==> src/rtl/sram_fabric_bridge_if.sv <==
// Fabric-side request/response channel of the SRAM bridge.
// The master modport is the fabric logic that issues requests and consumes
// responses; the slave modport is the bridge itself.
interface sram_fabric_bridge_if #(
  parameter int ADDR_WIDTH = 10,
  parameter int DATA_WIDTH = 32
);
  // Request channel
  logic                    req_valid;
  logic                    req_ready;
  logic                    req_we;
  logic [ADDR_WIDTH-1:0]   req_addr;
  logic [DATA_WIDTH-1:0]   req_wdata;
  logic [DATA_WIDTH/8-1:0] req_bmask;

  // Response channel
  logic                    rsp_valid;
  logic                    rsp_ready;
  logic [DATA_WIDTH-1:0]   rsp_rdata;
  logic                    rsp_err;

  modport master (
    output req_valid, req_we, req_addr, req_wdata, req_bmask, rsp_ready,
    input  req_ready, rsp_valid, rsp_rdata, rsp_err
  );

  modport slave (
    input  req_valid, req_we, req_addr, req_wdata, req_bmask, rsp_ready,
    output req_ready, rsp_valid, rsp_rdata, rsp_err
  );
endinterface

==> src/rtl/sram_fabric_bridge.sv <==
// Bridge between fabric logic and a 1-port SRAM macro.
// One request at a time: it is captured in IDLE, the macro is driven for a
// single ACCESS cycle from registered outputs, reads wait READ_LATENCY cycles
// for A_DOUT and the result is held in RESP until the consumer accepts it.
// Addresses at or above DEPTH never enable the macro; such reads return 0
// with rsp_err set.
module sram_fabric_bridge #(
  parameter int ADDR_WIDTH   = 10,
  parameter int DATA_WIDTH   = 32,
  parameter int DEPTH        = 1024,
  parameter int READ_LATENCY = 1
) (
  input  logic                  UserCLK,
  input  logic                  Reset,
  sram_fabric_bridge_if.slave   bus,
  output logic                  A_MEN,
  output logic                  A_WEN,
  output logic                  A_REN,
  output logic [ADDR_WIDTH-1:0] A_ADDR,
  output logic [DATA_WIDTH-1:0] A_DIN,
  output logic [DATA_WIDTH-1:0] A_BM,
  input  logic [DATA_WIDTH-1:0] A_DOUT
);

  localparam int BYTES = DATA_WIDTH / 8;
  localparam int CNT_W = 2;
  localparam int AW1   = ADDR_WIDTH + 1;

  // One extra bit so DEPTH == 2^ADDR_WIDTH is representable.
  localparam logic [ADDR_WIDTH:0] DEPTH_LIM = AW1'(DEPTH);
  localparam logic [CNT_W-1:0]    CNT_LOAD  = CNT_W'(READ_LATENCY - 1);

  typedef enum logic [1:0] {
    ST_IDLE,
    ST_ACCESS,
    ST_WAIT,
    ST_RESP
  } state_e;

  state_e                state_q, state_d;
  logic                  we_q, we_d;
  logic                  oor_q, oor_d;
  logic [CNT_W-1:0]      cnt_q, cnt_d;
  logic                  men_q, men_d;
  logic                  wen_q, wen_d;
  logic                  ren_q, ren_d;
  logic [ADDR_WIDTH-1:0] addr_q, addr_d;
  logic [DATA_WIDTH-1:0] din_q, din_d;
  logic [DATA_WIDTH-1:0] bm_q, bm_d;
  logic                  rsp_valid_q, rsp_valid_d;
  logic [DATA_WIDTH-1:0] rsp_rdata_q, rsp_rdata_d;
  logic                  rsp_err_q, rsp_err_d;

  logic [DATA_WIDTH-1:0] bm_expand;
  logic                  req_in_range;

  // Widen each byte-enable bit to a full byte of macro bit mask.
  always_comb begin
    bm_expand = '0;
    for (int i = 0; i < BYTES; i++) begin
      bm_expand[i*8 +: 8] = {8{bus.req_bmask[i]}};
    end
  end

  assign req_in_range = ({1'b0, bus.req_addr} < DEPTH_LIM);

  // Next-state and next-output decode for the access sequencer.
  always_comb begin
    // NOTE: every signal assigned here gets a default first; a path that left one
    // unassigned would infer a latch.
    state_d     = state_q;
    we_d        = we_q;
    oor_d       = oor_q;
    cnt_d       = cnt_q;
    men_d       = 1'b0;
    wen_d       = 1'b0;
    ren_d       = 1'b0;
    addr_d      = addr_q;
    din_d       = din_q;
    bm_d        = bm_q;
    rsp_valid_d = rsp_valid_q;
    rsp_rdata_d = rsp_rdata_q;
    rsp_err_d   = rsp_err_q;

    case (state_q)
      ST_IDLE: begin
        // req_ready is 1 in IDLE, so req_valid alone completes the handshake.
        // Macro controls are set here so they are already registered in ACCESS.
        if (bus.req_valid) begin
          state_d = ST_ACCESS;
          we_d    = bus.req_we;
          oor_d   = !req_in_range;
          addr_d  = bus.req_addr;
          din_d   = bus.req_wdata;
          bm_d    = bm_expand;
          men_d   = req_in_range;
          wen_d   = req_in_range & bus.req_we;
          ren_d   = req_in_range & ~bus.req_we;
        end
      end
      ST_ACCESS: begin
        if (we_q) begin
          state_d = ST_IDLE;
        end else begin
          state_d = ST_WAIT;
          cnt_d   = CNT_LOAD;
        end
      end
      ST_WAIT: begin
        if (cnt_q == '0) begin
          state_d     = ST_RESP;
          rsp_valid_d = 1'b1;
          rsp_rdata_d = oor_q ? '0 : A_DOUT;
          rsp_err_d   = oor_q;
        end else begin
          cnt_d = cnt_q - CNT_W'(1);
        end
      end
      ST_RESP: begin
        if (bus.rsp_ready) begin
          state_d     = ST_IDLE;
          rsp_valid_d = 1'b0;
        end
      end
      default: state_d = ST_IDLE;
    endcase
  end

  // State and output registers; synchronous reset returns to IDLE with all outputs low.
  always_ff @(posedge UserCLK) begin
    // NOTE: non-blocking assignments make every flop sample pre-edge values,
    // independent of statement order.
    if (Reset) begin
      state_q     <= ST_IDLE;
      we_q        <= 1'b0;
      oor_q       <= 1'b0;
      cnt_q       <= '0;
      men_q       <= 1'b0;
      wen_q       <= 1'b0;
      ren_q       <= 1'b0;
      addr_q      <= '0;
      din_q       <= '0;
      bm_q        <= '0;
      rsp_valid_q <= 1'b0;
      rsp_rdata_q <= '0;
      rsp_err_q   <= 1'b0;
    end else begin
      state_q     <= state_d;
      we_q        <= we_d;
      oor_q       <= oor_d;
      cnt_q       <= cnt_d;
      men_q       <= men_d;
      wen_q       <= wen_d;
      ren_q       <= ren_d;
      addr_q      <= addr_d;
      din_q       <= din_d;
      bm_q        <= bm_d;
      rsp_valid_q <= rsp_valid_d;
      rsp_rdata_q <= rsp_rdata_d;
      rsp_err_q   <= rsp_err_d;
    end
  end

  assign bus.req_ready = (state_q == ST_IDLE);
  assign bus.rsp_valid = rsp_valid_q;
  assign bus.rsp_rdata = rsp_rdata_q;
  assign bus.rsp_err   = rsp_err_q;

  assign A_MEN  = men_q;
  assign A_WEN  = wen_q;
  assign A_REN  = ren_q;
  assign A_ADDR = addr_q;
  assign A_DIN  = din_q;
  assign A_BM   = bm_q;

endmodule

==> src/flat_wrapper.sv <==
// flat-port wrapper written by rule: the top's interface ports become plain ports
module sram_fabric_bridge_flat 
#(
  parameter int ADDR_WIDTH   = 10,
  parameter int DATA_WIDTH   = 32,
  parameter int DEPTH        = 1024,
  parameter int READ_LATENCY = 1
)
  (UserCLK, Reset, A_MEN, A_WEN, A_REN, A_ADDR, A_DIN, A_BM, A_DOUT, bus_req_valid, bus_req_we, bus_req_addr, bus_req_wdata, bus_req_bmask, bus_rsp_ready, bus_req_ready, bus_rsp_valid, bus_rsp_rdata, bus_rsp_err);
  sram_fabric_bridge_if #(.ADDR_WIDTH(ADDR_WIDTH), .DATA_WIDTH(DATA_WIDTH)) bus_i ();
  input  logic UserCLK;
  input  logic Reset;
  output logic A_MEN;
  output logic A_WEN;
  output logic A_REN;
  output logic [ADDR_WIDTH-1:0] A_ADDR;
  output logic [DATA_WIDTH-1:0] A_DIN;
  output logic [DATA_WIDTH-1:0] A_BM;
  input  logic [DATA_WIDTH-1:0] A_DOUT;
  input wire logic [$bits(bus_i.req_valid)-1:0] bus_req_valid;
  input wire logic [$bits(bus_i.req_we)-1:0] bus_req_we;
  input wire logic [$bits(bus_i.req_addr)-1:0] bus_req_addr;
  input wire logic [$bits(bus_i.req_wdata)-1:0] bus_req_wdata;
  input wire logic [$bits(bus_i.req_bmask)-1:0] bus_req_bmask;
  input wire logic [$bits(bus_i.rsp_ready)-1:0] bus_rsp_ready;
  output wire logic [$bits(bus_i.req_ready)-1:0] bus_req_ready;
  output wire logic [$bits(bus_i.rsp_valid)-1:0] bus_rsp_valid;
  output wire logic [$bits(bus_i.rsp_rdata)-1:0] bus_rsp_rdata;
  output wire logic [$bits(bus_i.rsp_err)-1:0] bus_rsp_err;
  assign bus_i.req_valid = bus_req_valid;
  assign bus_i.req_we = bus_req_we;
  assign bus_i.req_addr = bus_req_addr;
  assign bus_i.req_wdata = bus_req_wdata;
  assign bus_i.req_bmask = bus_req_bmask;
  assign bus_i.rsp_ready = bus_rsp_ready;
  assign bus_req_ready = bus_i.req_ready;
  assign bus_rsp_valid = bus_i.rsp_valid;
  assign bus_rsp_rdata = bus_i.rsp_rdata;
  assign bus_rsp_err = bus_i.rsp_err;
  sram_fabric_bridge #(.ADDR_WIDTH(ADDR_WIDTH), .DATA_WIDTH(DATA_WIDTH), .DEPTH(DEPTH), .READ_LATENCY(READ_LATENCY)) u_core (.UserCLK(UserCLK), .Reset(Reset), .bus(bus_i), .A_MEN(A_MEN), .A_WEN(A_WEN), .A_REN(A_REN), .A_ADDR(A_ADDR), .A_DIN(A_DIN), .A_BM(A_BM), .A_DOUT(A_DOUT));
endmodule
==> config.mk <==
export PLATFORM = ihp-sg13g2
export DESIGN_NAME = sram_fabric_bridge_flat
export DESIGN_NICKNAME = d
export VERILOG_FILES = /design/src/rtl/sram_fabric_bridge_if.sv /design/src/rtl/sram_fabric_bridge.sv /design/src/flat_wrapper.sv
export SDC_FILE = /design/constraint.sdc
export NUM_CORES = 1
export LEC_CHECK = 0
export BUFFER_PORTS_ARGS = -buffer_cell sg13g2_buf_2
export CELL_PAD_IN_SITES_DETAIL_PLACEMENT = 0
export CELL_PAD_IN_SITES_GLOBAL_PLACEMENT = 1
export CORE_ASPECT_RATIO = 1.75
export CORE_MARGIN = 25
export CORE_UTILIZATION = 34
export DETAILED_ROUTE_END_ITERATION = 10
export PLACE_DENSITY = 0.87
export SYNTH_ARGS = -nofsm -noshare
export SYNTH_HDL_FRONTEND = slang
export SYNTH_SLANG_ARGS = --single-unit
==> constraint.sdc <==
create_clock -name UserCLK -period 1.1 [get_ports UserCLK]
set_clock_uncertainty 0.2 [all_clocks]
set_input_delay 0.33 -clock UserCLK [delete_from_list [all_inputs] [get_ports UserCLK]]
set_output_delay 0.33 -clock UserCLK [all_outputs]
set_load 0.05 [all_outputs]
==> impl_metrics.py, run 1 <==
metrics = {
    "drt": {
        "wl_per_cell_um": 31.3,
        "num_vias": 4332,
        "drt_first_pass_iters": 4,
        "via_per_inst": 5.17,
        "wl_mm": 26.3,
        "drc": 0,
        "route.antenna.remaining_nets": 0,
        "drtIter0Drc": 288,
    },
    "die": {
        "die_w_um": 164,
        "die_h_um": 249,
        "std_cell_rows": 52,
        "start_util_pct": 34.6,
        "n_tap_cell": 0,
        "core_area_um2": 22200,
        "dieArea_um2": 40700,
        "pin_count": 195,
    },
    "status": {
        "status": "finished with violations",
        "violations": "fanout limit, setup timing",
    },
    "timing": {
        "max_freq_mhz": 773,
        "setup_violations": 180,
        "finalMaxSlewViolations": 0,
        "grt_setup_unrepaired": "yes",
        "period_minus_slack_ns": 1.29,
        "slew_headroom_pct": 93.2,
        "tightest_slew_ns": 0.170,
        "hold_viol": 0,
        "final.period_utilization_pct": 118,
        "fin_ws_ns": -0.194,
        "drv_fanout": 1,
    },
    "worst_hold_path": {
        "hold_start": "bus_req_wdata[6]",
        "hold_path_class": "in2reg",
        "min_to": "u_core.A_DIN[6]",
        "holdPathStages": 3,
    },
    "worst_setup_path": {
        "cp-start-kind": "flop",
        "r2r-end": "u_core.A_DIN[18]",
        "required_ns": 0.57,
        "crit_type": "reg2out",
        "crit_fanout": 6,
        "end_kind": "output port",
        "reg2reg_slack_ns": -0.11,
        "critPathArrivalTime_ns": 0.76,
        "reg2reg_depth": 7,
        "r2r-start": "u_core.state_q[0]",
    },
    "synth": {
        "ys_ff_latch": 87,
        "synthFlopType": "dfrbpq_1",
        "synth_most_common_cell": "dfrbpq_1",
        "synth-seq-area-share_pct": 55.5,
        "synth_cell_type_count": 26,
        "ys_top_cells_by_count": "87 x dfrbpq_1, 65 x nor2b_1, 54 x buf_1, 52 x a21oi_1, 48 x o21ai_1",
        "synth_top_area_share_pct": 55.5,
        "synth.cell_area_um2": 7670,
        "ys_warn_count": 1,
        "synthTopCellsByArea": "dfrbpq_1 56%, nor2b_1 7.7%, mux2_1 7.1%",
        "syn-mean-instance-area_um2": 18.1,
        "syn_inst": 423,
        "synth.largest_area_cell": "dfrbpq_1",
    },
    "clock_network": {
        "cts_max_path_buffers": 2,
        "clock-sinks": 87,
        "clock_latency_ns": 0.30,
        "cts_buffers": 17,
        "cts-root-buf": "buf_8",
        "htree_levels": 4,
        "path_clk_slew_ns": 0.03,
        "cts_tree": "done",
    },
    "finish": {
        "fin_util_pct": 68.5,
        "nets": 914,
        "fillers": 913,
        "antenna_cells": 0,
        "drive_gt1_share_pct": 44.9,
        "syn_to_final_growth_pct": 98.0,
    },
    "place": {
        "gp_congestion": 0.634,
        "dpl.hpwl_mm": 16.9,
        "numPortBuffers": 193,
        "post-place-ws_ns": -0.160,
    },
    "global_route": {
        "grt_usage_pct": 8.32,
        "grt_antenna_before_repair": 0,
        "grt_max_degree": 17,
        "grt-ovfl-total": 0,
        "grt_pass1_vias": 4518,
        "grt_pass1_wl_mm": 36.2,
    },
    "job": {
        "maxCapViolCount": 0,
    },
    "power_and_ir_drop": {
        "total_power_mw": 10.5,
        "ir_worst_vdd_v": 0.0123,
        "powerDensity_nw_per_um2": 691,
        "p_leak_nw": 660,
    },
}
[cells in the final DEF (no fill, tap or decap), types with 2 or more instances in the layout]
| cell type | synthesis | final |
|---|---|---|
| buf_16 | 3 | 55 |
| nand2b_1 | 2 | 2 |
| nand3_1 | 47 | 47 |
| nand2_1 | 5 | 5 |
| buf_2 | 5 | 93 |
| nor2b_1 | 65 | 64 |
| a21oi_2 | 0 | 5 |
| mux2_2 | 2 | 2 |
| nor3_2 | 2 | 2 |
| inv_1 | 2 | 11 |
| o21ai_1 | 48 | 48 |
| dlygate4sd3_1 | 0 | 23 |
| dfrbpq_2 | 0 | 84 |
| mux2_1 | 30 | 30 |
| buf_1 | 54 | 88 |
| nor2b_2 | 1 | 2 |
| buf_8 | 2 | 122 |
| tiehi | 1 | 87 |
| nor2_1 | 3 | 2 |
| buf_4 | 4 | 7 |
| a21oi_1 | 52 | 47 |
| dfrbpq_1 | 87 | 3 |
[layout make-up]
cell class / count / area, um2 / area share, %
clock buffer: 17 / 749 / 4.93
clock inverter: 9 / 49.0 / 0.322
inverter: 3 / 21.8 / 0.143
multi-input combinational: 263 / 2740 / 18.0
sequential: 87 / 4410 / 29.1
tie: 88 / 639 / 4.20
timing repair buffer: 371 / 6580 / 43.3
[what timing repair did]
item / in CTS / in global routing
setup endpoints to repair: 152 / 194
pin swaps: 2 / 59
cloned: 0 / 0
gates resized for setup: 324 / 59
hold buffers: 22 / 1
hold endpoints to repair: 23 / 1
setup buffers: 45 / 35
[registers in the layout, summed over array words and instances, names as in the netlist]
| signal | cells |
|---|---|
| u_core.state_q | 2 |
| u_core.A_REN | 1 |
| u_core.cnt_q | 2 |
| u_core.A_DIN | 32 |
| u_core.A_MEN | 1 |
| u_core.bus.rsp_rdata | 32 |
| u_core.A_WEN | 1 |
| u_core.A_BM | 4 |
| u_core.bus.rsp_valid | 1 |
| u_core.we_q | 1 |
| u_core.A_ADDR | 10 |
[logic make-up after synthesis]
kind of cell    count (synthesis)  share of synthesized area (%)
simple gates                  130                           15.6
compound gates                101                           12.0
mux                            32                           7.61
buf+inv                        71                           9.08
other cells                     2                          0.189
flops                          87                           55.5
[report_power, final]
part / total [mW] / internal, mW / switching [mW]
Sequential: 4.73 / 4.61 / 0.119
Combinational: 2.51 / 1.39 / 1.12
Clock: 3.26 / 2.20 / 1.06
Total: 10.5 / 8.20 / 2.30
[stage by stage]
step	cells	instance area (um2)	hold slack, ns	setup TNS (ns)
floorplan	509	8340	0.0832	-1.16
global placement	711	10600	0.0794	-4.69
detailed placement	711	10600	0.0938	-6.63
CTS	804	14300	0.000300	-9.63
global route	838	15200	0.00301	-17.25
finish	838	15200	0.0160	-8.71
[worst max path at each step]
stage               slack, ns              start  cells past startpoint          endpoint
finish                  -0.19    u_core.A_BM[24]                      2          A_BM[26]
detailed placement      -0.16      bus_req_valid                      6  u_core.A_DIN[23]
global placement        -0.12      bus_req_valid                      6  u_core.A_ADDR[9]
global route            -0.24    u_core.A_BM[15]                      2          A_BM[10]
CTS                     -0.17  u_core.state_q[1]                      3     bus_req_ready
floorplan               -0.04    u_core.A_BM[15]                      1          A_BM[10]
[layer usage]
metal,global-route usage [%],wire length (um)
Metal2,21.4,14400
Metal3,12.5,10900
Metal4,0.321,941
Metal5,0,25
[critical path: stages (launching register included)]
cell	delay [ns]
dfrbpq_2	0.26
buf_2	0.12
buf_8	0.09
Note: power is estimated with default switching activity, not from simulation.
==> run 2: changes to the inputs <==
--- a/config.mk
+++ b/config.mk
@@ -10,9 +10,9 @@
 export CELL_PAD_IN_SITES_GLOBAL_PLACEMENT = 1
 export CORE_ASPECT_RATIO = 1.75
 export CORE_MARGIN = 25
-export CORE_UTILIZATION = 34
+export CORE_UTILIZATION = 23
 export DETAILED_ROUTE_END_ITERATION = 10
-export PLACE_DENSITY = 0.87
+export PLACE_DENSITY = 0.63
 export SYNTH_ARGS = -nofsm -noshare
 export SYNTH_HDL_FRONTEND = slang
 export SYNTH_SLANG_ARGS = --single-unit
==> constraint.sdc (replaced) <==
create_clock -name UserCLK -period 1.6 [get_ports UserCLK]
set_clock_uncertainty 0.2 [all_clocks]
set_input_delay 0.48 -clock UserCLK [delete_from_list [all_inputs] [get_ports UserCLK]]
set_output_delay 0.48 -clock UserCLK [all_outputs]
set_load 0.05 [all_outputs]
==> run 2 against run 1 <==
Net effect:
- the flow finishes with violations (fanout limit)
- non-clock buffer count is 107 lower
- first-iteration DRC count is 53% lower
- via count is 17% lower
- worst setup slack better by 0.27 ns
- sequential cell count stayed put
- register-to-register slack better by 0.36 ns
- global-route usage is 3.2 points lower
- sequential power is 33% lower
==> impl_metrics.py, run 2 (synthesized netlist as in run 1, its figures left out) <==
metrics = {
    "status": {
        "violations": "fanout limit",
        "status": "finished with violations",
    },
    "drt": {
        "wl_metal3_mm": 10.2,
        "drt_first_pass_iters": 4,
        "wl_metal4_um": 94,
        "drc": 0,
        "wl_mm": 20.9,
        "route.antenna.remaining_nets": 0,
        "via_per_inst": 4.92,
        "metal2Wirelength_mm": 10.6,
        "drtIter0Drc": 136,
        "num_vias": 3598,
        "wl_per_cell_um": 28.6,
    },
    "power_and_ir_drop": {
        "p_leak_nw": 1420,
        "powerDensity_nw_per_um2": 590,
        "total_power_mw": 6.41,
        "ir_worst_vdd_v": 0.00453,
    },
    "clock_network": {
        "cts_setup_buffers": 0,
        "htree_levels": 4,
        "path_clk_slew_ns": 0.03,
        "cts-root-buf": "buf_8",
        "clock-sinks": 87,
        "cts_max_path_buffers": 2,
        "clock_latency_ns": 0.30,
        "cts_tree": "done",
        "cts_buffers": 17,
    },
    "finish": {
        "final_common_cell": "buf_2",
        "drive_gt1_share_pct": 33.0,
        "nets": 807,
        "fillers": 2214,
        "layout.area.seq_um2": 4260,
        "antenna_cells": 0,
        "fin_cells": 731,
        "syn_to_final_growth_pct": 41.6,
        "stdcell_area_um2": 10900,
        "multi_input_area_um2": 2700,
        "layout_common_cells": "206 x buf_2, 87 x dfrbpq_1, 87 x tiehi, 65 x nor2b_1, 52 x a21oi_1",
    },
    "global_route": {
        "grt_pass1_vias": 3870,
        "grt_max_degree": 17,
        "grt_usage_pct": 5.10,
        "grt_pass1_wl_mm": 29.9,
        "grt-ovfl-total": 0,
        "grt_antenna_before_repair": 0,
    },
    "worst_setup_path": {
        "path_cells": "buf_2 -> nor2_1 -> buf_4",
        "required_ns": 0.92,
        "cp-start-kind": "flop",
        "crit_type": "reg2out",
        "worst-path-buf-inv": 2,
        "critPathArrivalTime_ns": 0.85,
        "crit_fanout": 8,
        "end_kind": "output port",
        "slowest_delay_ns": 0.19,
        "critPathSlowestCell": "dfrbpq_1",
        "crit_family": "buffers and inverters",
        "reg2reg_slack_ns": 0.25,
    },
    "timing": {
        "setup_violations": 0,
        "final.period_utilization_pct": 95.4,
        "max_freq_mhz": 655,
        "slew_headroom_pct": 90.5,
        "tightest_slew_ns": 0.238,
        "period_minus_slack_ns": 1.53,
        "finalMaxSlewViolations": 0,
        "setup_tns_ns": 0,
        "hold_viol": 0,
        "grt_setup_unrepaired": "no",
        "fin_ws_ns": 0.0729,
        "drv_fanout": 1,
    },
    "die": {
        "pin_count": 195,
        "core_area_um2": 32700,
        "die_w_um": 188,
        "dieArea_um2": 54800,
        "std_cell_rows": 63,
        "die_h_um": 292,
        "start_util_pct": 23.5,
        "n_tap_cell": 0,
    },
    "place": {
        "postPlaceCellArea_um2": 10100,
        "dpl.hpwl_mm": 17.4,
        "dp_cells": 705,
        "post-place-ws_ns": 0.103,
        "gp_congestion": 0.566,
        "numPortBuffers": 193,
    },
    "job": {
        "maxCapViolCount": 0,
    },
    "worst_hold_path": {
        "hold_path_class": "reg2reg",
    },
}
-- run 2: per-stage QoR --
stage	util (%)	hold WS (ns)
global route	33.2	0.0909
detailed placement	30.8	0.0909
global placement	30.8	0.0804
finish	33.2	0.0980
floorplan	-	0.0832
CTS	33.2	0.0933
-- run 2: worst register-to-register path, stage by stage (launching register included) --
cell,delay (ns)
dfrbpq_1,0.24
buf_2,0.17
buf_1,0.20
buf_1,0.22
o21ai_1,0.11
a21oi_1,0.09
-- run 2: worst paths after layout --
path / start / endpoint / depth (start not counted)
worst max-delay path: u_core.state_q[0] / bus_req_ready / 3
worst min-delay path: u_core.bus.rsp_valid / u_core.bus.rsp_valid / 2
worst max register to register: u_core.state_q[1] / u_core.A_DIN[12] / 5
worst min register to register: u_core.bus.rsp_valid / u_core.bus.rsp_valid / 2
-- run 2: layer usage --
metal   vias to the layer above  GRT usage, %  part of all wire [%]
Metal1                     2003             -                     -
Metal2                     1573          12.0                    51
Metal3                       22          8.75                    49
Metal4                        0             0                  0.45
Metal5                        -             0                     0
-- run 2: where the power goes --
part           internal (mW)  switching (mW)
combinational          0.356           0.634
clock                   1.51           0.726
sequential              3.13          0.0486
-- run 2: area by class of cell --
class	instances	share of cell area (%)
flip-flops and latches	87	39.2
multi-input cells	263	24.8
repair buffers	264	22.6
clock buffers	17	6.89
tie cells	88	5.88
clock inverters	9	0.451
inverters	3	0.167
-- run 2: timing repair --
item	CTS	global route
endpoints found under the setup margin	1	0
gates resized for setup	2	0
hold buffers	0	0
==> run 3: changes to the inputs <==
--- a/config.mk
+++ b/config.mk
@@ -5,6 +5,7 @@
 export SDC_FILE = /design/constraint.sdc
 export NUM_CORES = 1
 export LEC_CHECK = 0
+export ABC_AREA = 1
 export BUFFER_PORTS_ARGS = -buffer_cell sg13g2_buf_2
 export CELL_PAD_IN_SITES_DETAIL_PLACEMENT = 0
 export CELL_PAD_IN_SITES_GLOBAL_PLACEMENT = 1
@@ -12,7 +13,8 @@
 export CORE_MARGIN = 25
 export CORE_UTILIZATION = 23
 export DETAILED_ROUTE_END_ITERATION = 10
-export PLACE_DENSITY = 0.63
+export PLACE_DENSITY = 0.65
+export SKIP_LAST_GASP = 1
 export SYNTH_ARGS = -nofsm -noshare
 export SYNTH_HDL_FRONTEND = slang
 export SYNTH_SLANG_ARGS = --single-unit
==> run 3 against run 2 <==
Net effect:
- the flow still finishes with violations (fanout limit)
- die area down 8.0%
- final cell count fell by 2.3%
- hold slack worse by 0.015 ns
- core utilization up 0.90 points
- critical path depth shrank 1
- global-route usage decreased by 0.20 points
- via count decreased by 7.5%
- maximum frequency grew 1.7%
- critical endpoint unchanged
==> impl_metrics.py, run 3 <==
metrics = {
    "drt": {
        "wl_metal4_um": 166,
        "route.antenna.remaining_nets": 0,
        "drc": 0,
        "metal2Wirelength_mm": 10.7,
        "drtIter0Drc": 116,
        "wl_mm": 18.2,
        "wl_metal3_mm": 7.38,
        "via_per_inst": 4.66,
        "drt_first_pass_iters": 4,
        "num_vias": 3327,
        "wl_per_cell_um": 25.5,
    },
    "clock_network": {
        "path_clk_slew_ns": 0.03,
        "clock_latency_ns": 0.29,
        "cts_tree": "done",
        "hold_buffers": 0,
        "cts-root-buf": "buf_8",
        "cts_setup_buffers": 0,
        "cts_max_path_buffers": 2,
        "htree_levels": 4,
        "clock-sinks": 87,
        "cts-resized-gates": 0,
        "cts_buffers": 17,
    },
    "power_and_ir_drop": {
        "powerDensity_nw_per_um2": 734,
        "p_leak_nw": 1260,
        "clkPwrFrac_pct": 30.3,
        "p_int_mw": 5.37,
        "ir_worst_vdd_v": 0.0235,
        "total_power_mw": 7.39,
        "p_seq_share_pct": 47.2,
        "p_sw_mw": 2.02,
        "swShare_pct": 27.3,
        "combPwrFrac_pct": 22.5,
    },
    "finish": {
        "layout.area.seq_um2": 4260,
        "multi_input_area_um2": 1660,
        "fillers": 2005,
        "final_common_cell": "buf_2",
        "nets": 790,
        "syn_to_final_growth_pct": 46.2,
        "layout_common_cells": "200 x buf_2, 92 x inv_1, 87 x dfrbpq_1, 87 x tiehi, 85 x a21oi_1",
        "antenna_cells": 0,
        "drive_gt1_share_pct": 32.6,
    },
    "synth": {
        "synth.largest_area_cell": "dfrbpq_1",
        "synthFlopType": "dfrbpq_1",
        "synth_cell_type_count": 21,
        "ys_ff_latch": 87,
        "syn-mean-instance-area_um2": 16.7,
        "synth.cell_area_um2": 6890,
        "ys_warn_count": 1,
        "synth_top_area_share_pct": 61.8,
        "ys_top_cells_by_count": "87 x dfrbpq_1, 85 x a21oi_1, 83 x inv_1, 80 x o21ai_1, 39 x buf_1",
        "syn_inst": 412,
        "synthTopCellsByArea": "dfrbpq_1 62%, a21oi_1 11%, o21ai_1 11%",
        "synth-seq-area-share_pct": 61.8,
        "synth_most_common_cell": "dfrbpq_1",
    },
    "worst_hold_path": {
        "hold_path_class": "reg2reg",
        "hold_start": "u_core.A_ADDR[5]",
        "holdPathStages": 2,
        "min_to": "u_core.A_ADDR[5]",
    },
    "status": {
        "status": "finished with violations",
        "violations": "fanout limit",
    },
    "timing": {
        "finalMaxSlewViolations": 0,
        "period_minus_slack_ns": 1.50,
        "slew_headroom_pct": 92.6,
        "grt_setup_unrepaired": "no",
        "drv_fanout": 1,
        "final.period_utilization_pct": 93.8,
        "setup_tns_ns": 0,
        "max_freq_mhz": 666,
        "hold_viol": 0,
        "setup_violations": 0,
        "tightest_slew_ns": 0.186,
    },
    "worst_setup_path": {
        "required_ns": 0.92,
        "crit_type": "reg2out",
        "reg2reg_depth": 7,
        "end_kind": "output port",
        "critPathArrivalTime_ns": 0.82,
        "cp-start-kind": "flop",
        "crit_fanout": 7,
        "reg2reg_slack_ns": 0.26,
        "r2r-end": "u_core.bus.rsp_rdata[3]",
        "r2r-start": "u_core.state_q[0]",
    },
    "job": {
        "maxCapViolCount": 0,
    },
    "die": {
        "die_h_um": 279,
        "start_util_pct": 23.4,
        "dieArea_um2": 50500,
        "std_cell_rows": 60,
        "pin_count": 195,
        "core_area_um2": 29500,
        "n_tap_cell": 0,
        "die_w_um": 181,
    },
    "place": {
        "dpl.hpwl_mm": 15.2,
        "numPortBuffers": 193,
        "gp_congestion": 0.548,
    },
    "global_route": {
        "grt_pass1_wl_mm": 26.4,
        "grt-ovfl-total": 0,
        "grt_pass1_vias": 3515,
        "grt_antenna_before_repair": 0,
        "grt_usage_pct": 4.90,
        "grt_max_degree": 17,
    },
}
[run 3: cell types whose count changed after synthesis, moves of 15 or more]
| cell | previous run | this run |
|---|---|---|
| nor2b_1 | 65 | 1 |
| nand3_1 | 47 | 1 |
| inv_1 | 2 | 83 |
| a21oi_1 | 52 | 85 |
| o21ai_1 | 48 | 80 |
| buf_1 | 54 | 39 |
| mux2_1 | 30 | 0 |
[run 3: power by group through the flow]
stage               registers (mW)  clock network, mW  logic, mW
finish                        3.49               2.24       1.66
global route                  3.51               2.40       1.79
CTS                           3.49               2.30       1.69
detailed placement            3.52                  0       1.68
global placement              3.51                  0       1.69
floorplan                     4.02                  0      0.625
[run 3: final cells by class]
class                      count  share of cell area, %
tie                           88                   6.34
clock inverter                 9                  0.486
multi-input combinational    183                   16.5
inverter                      85                   4.63
timing repair buffer         245                   22.3
clock buffer                  17                   7.44
sequential                    87                   42.3
[run 3: how the worst max path moves through the flow]
stage / startpoint / endpoint / slack, ns / cells after the start
3_3_place_gp: Reset / u_core.bus.rsp_rdata[1] / 0.13 / 6
6_report: u_core.state_q[0] / bus_req_ready / 0.1 / 2
3_5_place_dp: Reset / u_core.bus.rsp_rdata[1] / 0.11 / 6
4_1_cts: u_core.A_BM[7] / A_BM[2] / 0.07 / 2
5_1_grt: u_core.A_BM[7] / A_BM[5] / 0.01 / 2
2_1_floorplan: u_core.A_BM[15] / A_BM[10] / 0.31 / 1
[run 3: kinds of logic (layout without fill, tap and decap cells)]
group                  Yosys count  count (layout)  share of synthesized area [%]
AO/OA/AOI/OAI                  165             165                           21.7
AND/OR/NAND/NOR                 18              18                           2.34
flip-flops                      87              87                           61.8
buffers and inverters          140             356                           13.9
other                            2              88                          0.211
[run 3: metal layers]
metal | GRT usage (%) | share of wire (%) | vias to the layer above
Metal5 | 0 | 0 | -
Metal1 | - | - | 1872
Metal3 | 7.09 | 40 | 20
Metal4 | 0 | 0.91 | 0
Metal2 | 13.2 | 59 | 1435
[run 3: metrics by stage]
step	cells	worst slack, ns	hold slack (ns)	cell area (um2)	util, %
after floorplan	498	0.313	0.0731	7520	-
after global placement	688	0.132	0.0740	9280	31.4
after detailed placement	688	0.108	0.0770	9280	31.4
after CTS	714	0.0688	0.0863	10100	34.1
after global routing	714	0.0123	0.0859	10100	34.1
final	714	0.0989	0.0827	10100	34.1
[run 3: critical path: stages (launching register included)]
cell and delay, ns:
dfrbpq_1 0.24, nor2_2 0.11, buf_2 0.18
